**config.mk**
```make
export PLATFORM = asap7
export DESIGN_NAME = uart_efect_rx_flat
export DESIGN_NICKNAME = d
export VERILOG_FILES = /design/src/rtl/uart_efect_rx_if.sv /design/src/rtl/uart_efect_rx.sv /design/src/flat_wrapper.sv
export SDC_FILE = /design/constraint.sdc
export NUM_CORES = 1
export LEC_CHECK = 0
export BUFFER_PORTS_ARGS = -buffer_cell BUFx2_ASAP7_75t_R
export CAP_MARGIN = 0
export CORE_MARGIN = 3
export CORE_UTILIZATION = 51
export CORNER = BC
export CTS_BUF_LIST = BUFx16f_ASAP7_75t_R
export DETAILED_ROUTE_END_ITERATION = 10
export GPL_ROUTABILITY_DRIVEN = 0
export HOLD_SLACK_MARGIN = 10.0
export PLACE_DENSITY_LB_ADDON = 0.3
export SLEW_MARGIN = 20
export SYNTH_ARGS = -nofsm -noshare
export SYNTH_HDL_FRONTEND = slang
export SYNTH_SLANG_ARGS = --single-unit
export TNS_END_PERCENT = 20
```
**constraint.sdc**
```tcl
# times in ps, capacitances in fF
create_clock -name clk -period 210 [get_ports clk]
set_clock_uncertainty 20 [all_clocks]
set_input_delay 21 -clock clk [delete_from_list [all_inputs] [get_ports clk]]
set_output_delay 21 -clock clk [all_outputs]
set_load 2 [all_outputs]
```
**src/rtl/uart_efect_rx_if.sv**
```systemverilog
// uart_efect_rx_if: bundles the serial line and the effect-code outputs of the
// UART effect receiver. The slave modport is the receiver side. The master
// modport is the side that drives rx and watches the decoded effect code.
interface uart_efect_rx_if;
   logic       rx;
   logic [6:0] efect;
   logic       efect_valid;
   logic       frame_err;

   modport master (output rx, input efect, input efect_valid, input frame_err);
   modport slave  (input rx, output efect, output efect_valid, output frame_err);
endinterface

```
**src/rtl/uart_efect_rx.sv**
```systemverilog
// uart_efect_rx: receives UART bytes with 16x oversampling and keeps the last
// ASCII '0'..'5' byte received on efect, which feeds the effect one-hot decoder.
// All other bytes are discarded.
// By default the frame format is 8N1. When EFECT_PARITY_EN is defined, the
// frame format is 8E1 and a parity mismatch raises frame_err.
module uart_efect_rx #(
   parameter int CLK_HZ     = 50_000_000,
   parameter int BAUD       = 9600,
   parameter int OVERSAMPLE = 16
) (
   input logic            clk,
   input logic            rst_n,
   uart_efect_rx_if.slave bus
);
   localparam int DIV = CLK_HZ / (BAUD * OVERSAMPLE);
   localparam int DW  = (DIV > 1) ? $clog2(DIV) : 1;
   localparam logic [DW-1:0] DIV_LAST = DW'(DIV - 1);

   typedef enum logic [2:0] {
      IDLE      = 3'd0,
      START     = 3'd1,
      DATA      = 3'd2,
      STOP      = 3'd3,
`ifdef EFECT_PARITY_EN
      PARITY    = 3'd5,
`endif
      WAIT_IDLE = 3'd4
   } state_t;

   // Only ASCII '0'..'5' are effect codes. A byte with bit 7 set falls outside this range.
   function automatic logic code_ok(input logic [7:0] b);
      return (b >= 8'h30) && (b <= 8'h35);
   endfunction

`ifdef EFECT_PARITY_EN
   // The data bits and the parity bit together must hold an even number of ones.
   function automatic logic even_parity_ok(input logic [7:0] b, input logic p);
      return ((^b) ^ p) == 1'b0;
   endfunction
`endif

   logic [1:0]    rst_sync_r;
   logic          rst_int_n_s;
   logic [1:0]    rx_sync_r;
   logic          rxs_s;
   logic [DW-1:0] div_r;
   logic          tick_s;
   logic          restart_s;
   state_t        state_r, state_n;
   logic [3:0]    cnt_r, cnt_n;
   logic [2:0]    bit_r, bit_n;
   logic [7:0]    shift_r, shift_n;
   logic          load_s, err_s;
   logic [6:0]    efect_r;
   logic          efect_valid_r, frame_err_r;

   // Reset asserts immediately and is released on a clock edge.
   always_ff @(posedge clk or negedge rst_n) begin
      if (!rst_n) rst_sync_r <= 2'b00;
      else        rst_sync_r <= {rst_sync_r[0], 1'b1};
   end
   assign rst_int_n_s = rst_sync_r[1];

   // Two-flop synchroniser for the asynchronous serial line.
   always_ff @(posedge clk or negedge rst_int_n_s) begin
      if (!rst_int_n_s) rx_sync_r <= 2'b11;
      else              rx_sync_r <= {rx_sync_r[0], bus.rx};
   end
   assign rxs_s = rx_sync_r[1];

   assign tick_s    = (div_r == DIV_LAST);
   assign restart_s = (state_r == IDLE) && !rxs_s;

   // Oversample tick divider. It is realigned to the falling edge of each start bit.
   always_ff @(posedge clk or negedge rst_int_n_s) begin
      if (!rst_int_n_s)  div_r <= '0;
      else if (restart_s) div_r <= '0;
      else if (tick_s)    div_r <= '0;
      else                div_r <= div_r + DW'(1);
   end

   // FSM state and datapath registers.
   always_ff @(posedge clk or negedge rst_int_n_s) begin
      if (!rst_int_n_s) begin
         state_r <= IDLE;
         cnt_r   <= 4'd0;
         bit_r   <= 3'd0;
         shift_r <= 8'h00;
      end else begin
         state_r <= state_n;
         cnt_r   <= cnt_n;
         bit_r   <= bit_n;
         shift_r <= shift_n;
      end
   end

   // Next-state logic. cnt_r counts oversample ticks within the current bit.
   always_comb begin
      state_n = state_r;
      cnt_n   = cnt_r;
      bit_n   = bit_r;
      shift_n = shift_r;
      load_s  = 1'b0;
      err_s   = 1'b0;
      case (state_r)
         IDLE: begin
            if (!rxs_s) begin
               state_n = START;
               cnt_n   = 4'd0;
            end else begin
               state_n = IDLE;
            end
         end
         START: begin
            if (tick_s && (cnt_r == 4'd7)) begin
               cnt_n = 4'd0;
               bit_n = 3'd0;
               if (rxs_s) state_n = IDLE;
               else       state_n = DATA;
            end else if (tick_s) begin
               cnt_n = cnt_r + 4'd1;
            end else begin
               cnt_n = cnt_r;
            end
         end
         DATA: begin
            if (tick_s && (cnt_r == 4'd15)) begin
               shift_n[bit_r] = rxs_s;
               cnt_n          = 4'd0;
               if (bit_r == 3'd7) begin
`ifdef EFECT_PARITY_EN
                  state_n = PARITY;
`else
                  state_n = STOP;
`endif
               end else begin
                  bit_n = bit_r + 3'd1;
               end
            end else if (tick_s) begin
               cnt_n = cnt_r + 4'd1;
            end else begin
               cnt_n = cnt_r;
            end
         end
`ifdef EFECT_PARITY_EN
         PARITY: begin
            if (tick_s && (cnt_r == 4'd15)) begin
               cnt_n = 4'd0;
               if (even_parity_ok(shift_r, rxs_s)) begin
                  state_n = STOP;
               end else begin
                  err_s   = 1'b1;
                  state_n = WAIT_IDLE;
               end
            end else if (tick_s) begin
               cnt_n = cnt_r + 4'd1;
            end else begin
               cnt_n = cnt_r;
            end
         end
`endif
         STOP: begin
            if (tick_s && (cnt_r == 4'd15)) begin
               cnt_n = 4'd0;
               if (rxs_s) begin
                  load_s  = code_ok(shift_r);
                  state_n = IDLE;
               end else begin
                  err_s   = 1'b1;
                  state_n = WAIT_IDLE;
               end
            end else if (tick_s) begin
               cnt_n = cnt_r + 4'd1;
            end else begin
               cnt_n = cnt_r;
            end
         end
         WAIT_IDLE: begin
            // A low line restarts the one-bit-time idle requirement.
            if (!rxs_s) begin
               cnt_n = 4'd0;
            end else if (tick_s && (cnt_r == 4'd15)) begin
               cnt_n   = 4'd0;
               state_n = IDLE;
            end else if (tick_s) begin
               cnt_n = cnt_r + 4'd1;
            end else begin
               cnt_n = cnt_r;
            end
         end
         default: begin
            state_n = IDLE;
            cnt_n   = 4'd0;
         end
      endcase
   end

   // Registered outputs. efect changes only when a byte is accepted.
   always_ff @(posedge clk or negedge rst_int_n_s) begin
      if (!rst_int_n_s) begin
         efect_r       <= 7'd48;
         efect_valid_r <= 1'b0;
         frame_err_r   <= 1'b0;
      end else begin
         if (load_s) efect_r <= shift_r[6:0];
         efect_valid_r <= load_s;
         frame_err_r   <= err_s;
      end
   end

   assign bus.efect       = efect_r;
   assign bus.efect_valid = efect_valid_r;
   assign bus.frame_err   = frame_err_r;
endmodule

```
**src/flat_wrapper.sv**
```systemverilog
// flat-port wrapper written by rule: the top's interface ports become plain ports
module uart_efect_rx_flat 
#(
   parameter int CLK_HZ     = 50_000_000,
   parameter int BAUD       = 9600,
   parameter int OVERSAMPLE = 16
)
  (clk, rst_n, bus_rx, bus_efect, bus_efect_valid, bus_frame_err);
  uart_efect_rx_if bus_i ();
  input logic clk;
  input logic rst_n;
  input wire logic [$bits(bus_i.rx)-1:0] bus_rx;
  output wire logic [$bits(bus_i.efect)-1:0] bus_efect;
  output wire logic [$bits(bus_i.efect_valid)-1:0] bus_efect_valid;
  output wire logic [$bits(bus_i.frame_err)-1:0] bus_frame_err;
  assign bus_i.rx = bus_rx;
  assign bus_efect = bus_i.efect;
  assign bus_efect_valid = bus_i.efect_valid;
  assign bus_frame_err = bus_i.frame_err;
  uart_efect_rx #(.CLK_HZ(CLK_HZ), .BAUD(BAUD), .OVERSAMPLE(OVERSAMPLE)) u_core (.clk(clk), .rst_n(rst_n), .bus(bus_i));
endmodule
```
## Word-level counts from Yosys, hierarchy flattened

Index checks and enable logic that the tools add are counted.

- Shift-type cells: 0
- Bitwise operators: 0
- Magnitude comparators: 4
- Divide/modulo/power cells: 0
- $mul: 0
- Muxes and demuxes: 31
- Reductions and logical operators: 12
- Add/sub/neg operators: 3
- Equality and inequality tests: 16

Operators with widths:

| operator | number |
|---|---|
| two-way mux 3 bit | 10 |
| two-way mux 4 bit | 5 |
| two-way mux 9 bit | 2 |
| case mux 4 bit (4 select lines) | 1 |
| case mux 3 bit (5 select lines) | 1 |
| != test 2 x 1 -> 1 bit, second input constant | 6 |
| adder 9 x 1 -> 9 bit, second input constant | 1 |
| equality test 9 bit, second input constant | 1 |
| bitwise mux 8 bit | 1 |
| >= comparator 8 x 6 -> 1 bit, second input constant | 1 |
| less-or-equal comparator 8 x 6 -> 1 bit, second input constant | 1 |
| two-way mux 1 bit | 8 |
| equality test 3 x 2 -> 1 bit, second input constant | 2 |
| equality test 3 bit, second input constant | 2 |
| case mux 3 bit (2 select lines) | 1 |
| AND reduction 6 bit | 1 |
| logical AND 1 bit | 5 |
| adder 4 x 1 -> 4 bit, second input constant | 1 |
| equality test 4 x 3 -> 1 bit, second input constant | 1 |
| equality test 4 bit, second input constant | 1 |
| < comparator 3 x 4 -> 1 bit, second input constant | 1 |
| != test 2 bit, second input constant | 2 |
| AND reduction 4 bit | 1 |
| adder 3 x 1 -> 3 bit, second input constant | 1 |
| other kinds (9) | 9 |

- Memories: 0
- Flip-flop bits (word level): 40
- RAM bits: 0
- Input port bits: 3
- Bits in read-only memories: 0
- Logic and storage cells: 76
- Bits in latches: 0
- Output and inout bits: 9

## Logic depth before layout (Yosys ltp)

Gate-level depths: netlist (run 1).

- Depth in word-level cells: 5
- Depth in mapped cells: 6
- Mapped depth without buffers: 5

## Worst setup path after synthesis (run 1)

No wires, ideal clock.

- Path type: register -> register
- Start: register u_core.div_r[1]
- End: register u_core.state_r[1]
- Buffers on the path: 1
- Arrival time: 195.0 ps
- Setup time: 5.9 ps
- Clock period less this slack: 221.0 ps
- Data required time: 184.1 ps
- Cell stages (with the launch flop): 7
- Path slack: -11.0 ps
- Cell sequence: DFFASRHQNx1 AND4x2 NAND3x2 OR5x1 BUFx6f AO221x1 OA211x2

- Cells in the longest elaborated chain, start to end: 4
- Elaborated cells on any way between the ends: 8
- Classes of those cells: 5 x eq/ne; 3 x reduce/logical

RTL lines:

| element | line | source |
|---|---|---|
| start: declaration | uart_efect_rx.sv:46 | `logic [DW-1:0] div_r;` |
| start signal: assignment | uart_efect_rx.sv:79 | `else div_r <= div_r + DW'(1);` |
| equality test 9 bit * | uart_efect_rx.sv:71 | `assign tick_s = (div_r == DIV_LAST);` |
| logical AND 1 bit, on equally long branches | n/a |  |
| != test 2 x 1 -> 1 bit (no line) | n/a |  |
| AND reduction 6 bit (no line) * | n/a |  |
| end signal: assignment | uart_efect_rx.sv:90 | `state_r <= state_n;` |
| end: declaration | uart_efect_rx.sv:49 | `state_t state_r, state_n;` |

Mark *: on every way between the ends. The rest lies on a longest branch, timed or not.
A chain may end at the register's enable or synchronous reset.

## Final worst setup path (run 1)

- Start: register u_core.div_r[7]
- End: register u_core.cnt_r[2]

- Cells in the longest elaborated chain, start to end: 5
- Elaborated cells on any way between the ends: 8
- Classes of those cells: 1 x eq/ne; 5 x mux; 2 x reduce/logical

RTL lines:

| element | line | source |
|---|---|---|
| equality test 9 bit * | uart_efect_rx.sv:71 |  |
| two-way mux 4 bit / logical AND 1 bit (equally long branches) | n/a |  |
| two-way mux 4 bit | uart_efect_rx.sv:182 | `end else if (tick_s && (cnt_r == 4'd15)) begin` |
| two-way mux 4 bit | uart_efect_rx.sv:180 | `if (!rxs_s) begin` |
| case mux 4 bit (4 select lines) * | uart_efect_rx.sv:105 | `case (state_r)` |
| end signal: assignment | uart_efect_rx.sv:91 | `cnt_r <= cnt_n;` |
| end: declaration | uart_efect_rx.sv:50 | `logic [3:0] cnt_r, cnt_n;` |

Marks and branches as above.

==> results of run 1 <==
[path summary, 6_finish.rpt]
kind,start,to,slack (ps),depth (start not counted)
setup / recovery,u_core.div_r[7],u_core.cnt_r[2],-1,6
min in group asynchronous,rst_n,u_core.rst_sync_r[0],18,6
max in group asynchronous,u_core.rst_sync_r[1],u_core.div_r[7],79,2
hold reg to reg,u_core.rst_sync_r[0],u_core.rst_sync_r[1],12,1
hold / removal,u_core.rst_sync_r[0],u_core.rst_sync_r[1],12,1
setup reg to reg,u_core.div_r[7],u_core.cnt_r[2],-1,6
[per-layer routing]
| metal | vias to the layer above | track usage [%] |
|---|---|---|
| M2 | 1198 | 8.314 |
| M1 | 856 | - |
| M3 | 120 | 7.563 |
| M4 | 12 | 1.133 |
| M5 | 0 | 0.8159 |
| M6 | 0 | 0 |
| M7 | - | 0 |
[what timing repair did]
item,4_1_cts,5_1_grt
resized for setup,2,2
endpoints found under the hold margin,3,0
pin swaps,1,5
hold buffers,9,0
setup buffers,0,2
endpoints found under the setup margin,5,17
[per-stage QoR]
step	hold WS, ps	area, sq um	setup TNS (ps)	power, mW
3_3_place_gp	-5.665	37.06	0	0.1934
6_report	12.28	39.77	-1.142	0.5420
5_1_grt	12.96	39.77	-30.08	0.5556
4_1_cts	13.04	39.57	-1.647	0.5419
3_5_place_dp	-5.564	37.06	-0.04727	0.1935
2_1_floorplan	-15.90	31.86	-32.59	0.1884
[registers in the layout (all words and copies together), names as in the netlist]
name / flops
u_core.state_r: 3
u_core.bus.efect: 7
u_core.div_r: 9
u_core.cnt_r: 4
u_core.bus.frame_err: 1
u_core.rx_sync_r: 2
u_core.bit_r: 3
u_core.bus.efect_valid: 1
u_core.shift_r: 8
u_core.rst_sync_r: 2
[cell usage after synthesis, drive strengths merged, types with 5 or more instances]
master	n
DFFASRHQN	40
INV	26
AND3	20
OR3	16
AND2	11
NAND2	11
AND4	9
NOR2	9
OA21	7
OAI21	7
OR2	7
AO21	6
AOI21	6
OR4	5
[cell type report]
cell class / count / area share (%)
clock buffers: 5 / 4.032
clock inverters: 3 / 0.5499
inverters: 26 / 2.933
multi-input cells: 131 / 33.58
flip-flops and latches: 40 / 38.12
well taps: 54 / 3.959
tie cells: 41 / 4.509
repair buffers: 58 / 12.32
[kinds of logic (layout without fill, tap and decap cells)]
kind of cell,count (synthesis),in the layout
AOI/OAI and AO/OA,33,33
xor gates and xnor gates,4,4
buffers and inverters,30,92
DFF,40,40
other,1,41
and+or+nand+nor,94,94
[power by group]
part | switching (mW) | total (mW) | internal, mW
clock | 0.124 | 0.348 | 0.223
sequential | 0.000576 | 0.172 | 0.171
combinational | 0.0160 | 0.0223 | 0.00628
total | 0.141 | 0.542 | 0.401
==> flow_summary.ini, run 1 <==
[placement]
dpl_worst_slack_ps = -0.04727
portBuffers = 11
placed_cells = 339
dp_hpwl_microns = 438.4

[routing]
vias = 2186
m3_length_microns = 286
routed-wl-m4_microns = 48
firstDrtPassIters = 4
drt_wl_total_microns = 562
vias_per_cell = 6.106
wl_per_cell_microns = 1.570
m2_length_microns = 219
ant_nets = 0
drc_errors = 0
highest_layer = M5
dr.first_iter.drc_count = 59

[sta]
tightest_slew_ps = 103.8
slew_violations = 0
hold_violations = 0
finalSetupViolations = 1
setup_ws_ps = -1.142
rsz0062_at_grt = true
min_period_over_period_pct = 100.5
period_needed_ps = 211.1
maxSlewHeadroom_pct = 67.55
fmax_mhz = 4736

[die]
core_area_sq_um = 55.51
die_height_microns = 13.68
die_width_microns = 13.68
dieArea_sq_um = 187.2
rows = 27
start_util_pct = 54.24
ios = 12

[finish]
nFillCells = 289
final_cell_mix = TIEHIx1 (41), DFFASRHQNx1 (40), BUFx3 (36)
multi_input_area_sq_um = 13.36
fin_cells = 358
regArea_sq_um = 15.16
synthToLayoutAreaGrowth_pct = 32.11
n_antenna_cell = 0
mostFrequentLayoutCell = TIEHIx1
layout-drive-gt1-share_pct = 35.20
layout.nets = 306
final_core_util_pct = 71.66

[clock_tree]
htree_levels = 2
clk_latency_ps = 32
clk_pin_slew_worst_paths_ps = 9
cts.sinks = 40
cts_buffer_depth = 2
cts_inserted_buffers = 5
clockRootBuffer = BUFx16f
cts_tree = done

[power_and_ir_drop]
p_per_area_mw_per_mm2 = 13630
leakagePower_nw = 22.84
ir_drop_v = 0.008277

[grt]
grt_pass1_vias = 2056
grt_max_degree = 17
grt-ovfl-total = 0
grt_usage_pct = 3.704
grt_pass1_wl_microns = 951

[logic_synthesis]
seq_area_frac_synth_pct = 50.36
synthXorXnorAreaFrac_pct = 2.131
synth_comb_area_leader = simple AND/OR/NAND/NOR gates
yosys.area_share.simple_pct = 29.49
synth_top_area_share_pct = 50.36
synth_compound_area_share_pct = 12.54
synth_fa_ha_area_share_pct = 0
ys_warn_count = 1
synth_seq_cells = 40
synth.largest_area_cell = DFFASRHQNx1
synthTopCellsByArea = DFFASRHQNx1 (50%), AND3x1 (5.8%), OR3x1 (3.8%)
synthArstFlopShare_pct = 100.0
synth_area_per_cell_sq_um = 0.1490
synth.cell_area_sq_um = 30.11
ys.flop_type = DFFASRHQNx1
syn_inst = 202
synth_cell_type_count = 29

[critical_path]
cp_slowest_stage_delay_ps = 46
cpMaxStageDelayCell = DFFASRHQNx1
path_buf_inv = 2
critPathTopFamily = simple AND/OR/NAND/NOR gates
start_kind = register
crit_chain = INVx1 > OR3x2 > OR5x1 > BUFx3 > AO221x1 > AND2x2
arrival_ps = 218
cp_max_fo = 4
end_kind = register
path_class = register to register
cp.required_ps = 217

[status]
violations = setup timing
status = complete, but fails checks

[hold_path]
hp-class = register to register

[job]
maxCapViolCount = 0
No activity file was read; power rests on OpenSTA's default activity.
==> run 2: changes to the inputs <==
--- a/config.mk
+++ b/config.mk
@@ -5,6 +5,7 @@
 export SDC_FILE = /design/constraint.sdc
 export NUM_CORES = 1
 export LEC_CHECK = 0
+export ABC_AREA = 1
 export BUFFER_PORTS_ARGS = -buffer_cell BUFx2_ASAP7_75t_R
 export CAP_MARGIN = 0
 export CORE_MARGIN = 3
==> run 2 against run 1 <==
The run now ends clean. Largest cell class is now multi-input gates. Wire length up 5.2%. Synthesized cell count grew 28%. Area after synthesis is 16% higher. Cell count grew 16%. Largest power group unchanged. Die area is 8.7% higher. Power hardly changed. Global-route usage shrank 0.065 points. Sequential power about the same. Highest routed layer unchanged. Setup slack improved by 1.2 ps.
==> flow_summary.ini, run 2 <==
[grt]
grt_max_degree = 19
grt_usage_pct = 3.639
grt-ovfl-total = 0
grt_pass1_vias = 2254
grt_pass1_wl_mm = 1.008

[sta]
rsz0062_at_grt = true
hold_violations = 0
setup_ws_ps = 0.06670
tightest_slew_ps = 67.90
finalSetupViolations = 0
period_needed_ps = 209.9
maxSlewHeadroom_pct = 78.78
min_period_over_period_pct = 99.97
slew_violations = 0
setup-tns-final_ps = 0
holdWs_ps = 11.78
fmax_mhz = 4763

[finish]
final_cell_mix = INVx1 (50), TIEHIx1 (41), DFFASRHQNx1 (40)
largest_reg_flops = 9
final_area_sq_um = 44.76
mostFrequentLayoutCell = INVx1
synthToLayoutAreaGrowth_pct = 28.45
layout.nets = 361
multi_input_area_sq_um = 16.84
regArea_sq_um = 15.16
fin_cells = 417
n_antenna_cell = 0
nFillCells = 320
regMostFlops = u_core.div_r
final_core_util_pct = 69.65
layout-drive-gt1-share_pct = 27.02

[logic_synthesis]
synthTopCellsByArea = DFFASRHQNx1 (44%), NOR2x1 (6.8%), AND3x1 (6.5%)
synth_fa_ha_area_share_pct = 0
synth_cell_type_count = 28
synthXorXnorAreaFrac_pct = 0.9205
ys_warn_count = 1
syn_inst = 258
synth.cell_area_sq_um = 34.85
synth_comb_area_leader = simple AND/OR/NAND/NOR gates
synth.largest_area_cell = DFFASRHQNx1
seq_area_frac_synth_pct = 43.51
ys.flop_type = DFFASRHQNx1
synth_top_area_share_pct = 43.51
yosys-top-cells-count = INVx1 (51), DFFASRHQNx1 (40), NOR2x1 (27)
synth_area_per_cell_sq_um = 0.1351
synth.most_common_cell = INVx1
synth_seq_cells = 40
synth_compound_area_share_pct = 13.72
yosys.area_share.simple_pct = 32.85
synthArstFlopShare_pct = 100.0

[critical_path]
end_kind = register
start_kind = register
rrSetupSlack_ps = 0.07
r2r_end = u_core.state_r[1]
reg2reg_depth = 9
reg2reg_from = u_core.div_r[7]
cp.required_ps = 208
crit_start = u_core.div_r[7]
crit_end = u_core.state_r[1]
path_class = register to register
arrival_ps = 208
cp_max_fo = 4

[placement]
dpl_worst_slack_ps = -0.07659
place_area_sq_um = 41.83
portBuffers = 11
placed_cells = 397
dp_hpwl_microns = 481.2

[hold_path]
hold-path-cell-count = 1
hp-class = register to register

[clock_tree]
cts_inserted_buffers = 5
cts_tree = done
cts_buffer_depth = 2
cts.sinks = 40
htree_levels = 2
clockRootBuffer = BUFx16f
clk_latency_ps = 32
clk_pin_slew_worst_paths_ps = 9

[routing]
vias = 2352
wl_per_cell_microns = 1.417
ant_nets = 0
firstDrtPassIters = 2
drt_wl_total_microns = 591
dr.first_iter.drc_count = 31
vias_per_cell = 5.640
drc_errors = 0

[die]
core_area_sq_um = 64.27
die_width_microns = 14.27
dieArea_sq_um = 203.5
start_util_pct = 54.22
rows = 29
ios = 12
die_height_microns = 14.27

[power_and_ir_drop]
finalPower_mw = 0.5423
p_per_area_mw_per_mm2 = 12120
leakagePower_nw = 25.41
ir_drop_v = 0.004900

[job]
maxCapViolCount = 0

[status]
status = finished, final reports clean
## run 2: cell type report
class | count | share of cell area (%)
clock buffer | 5 | 3.583
clock inverter | 3 | 0.4886
tie | 41 | 4.007
sequential | 40 | 33.88
inverter | 54 | 5.505
tap | 58 | 3.779
multi-input combinational | 157 | 37.62
timing repair buffer | 59 | 11.14
## run 2: report_power, final
| part | internal, mW | switching, mW | leakage, nW |
|---|---|---|---|
| Sequential | 0.171 | 0.000872 | 4.15 |
| Combinational | 0.00626 | 0.0173 | 19.5 |
| Clock | 0.223 | 0.123 | 1.78 |
## run 2: worst max-delay path, cell delays in order, from the launching register on
cell         delay (ps)
DFFASRHQNx1          48
BUFx3                19
NAND2x1              10
NOR2x1               12
NAND3x1              21
BUFx3                20
NOR3x1                9
OAI21x1              15
OAI21x1              10
NAND2x1              11
## run 2: worst min path at each step
stage / to / start / slack (ps)
2_1_floorplan: u_core.rst_sync_r[0] / rst_n / -16
3_3_place_gp: u_core.rst_sync_r[1] / rst_n / -6
3_5_place_dp: u_core.rst_sync_r[1] / rst_n / -5
4_1_cts: u_core.rx_sync_r[1] / u_core.rx_sync_r[0] / 12
5_1_grt: u_core.rx_sync_r[1] / u_core.rx_sync_r[0] / 12
6_report: u_core.rx_sync_r[1] / u_core.rx_sync_r[0] / 12
## run 2: layer usage
layer / routed length (microns) / up-vias / track usage, %
M6: 0 / 0 / 0
M7: 0 / - / 0
M1: - / 968 / -
M5: 14 / 0 / 0.9808
M4: 34 / 11 / 1.079
M3: 310 / 79 / 7.627
M2: 232 / 1294 / 7.814
## run 2: logic make-up after synthesis
logic type	after synthesis
flops	40
other cells	1
xor+xnor	2
buf+inv	60
simple gates	111
compound gates	44
## run 2: timing repair
action                     4_1_cts  5_1_grt
cloned                           0        0
setup endpoints to repair        4       13
hold endpoints to repair         3        0
gates resized for setup          1        3
setup buffers                    1        2
pin swaps                        0        6
hold buffers                     9        0
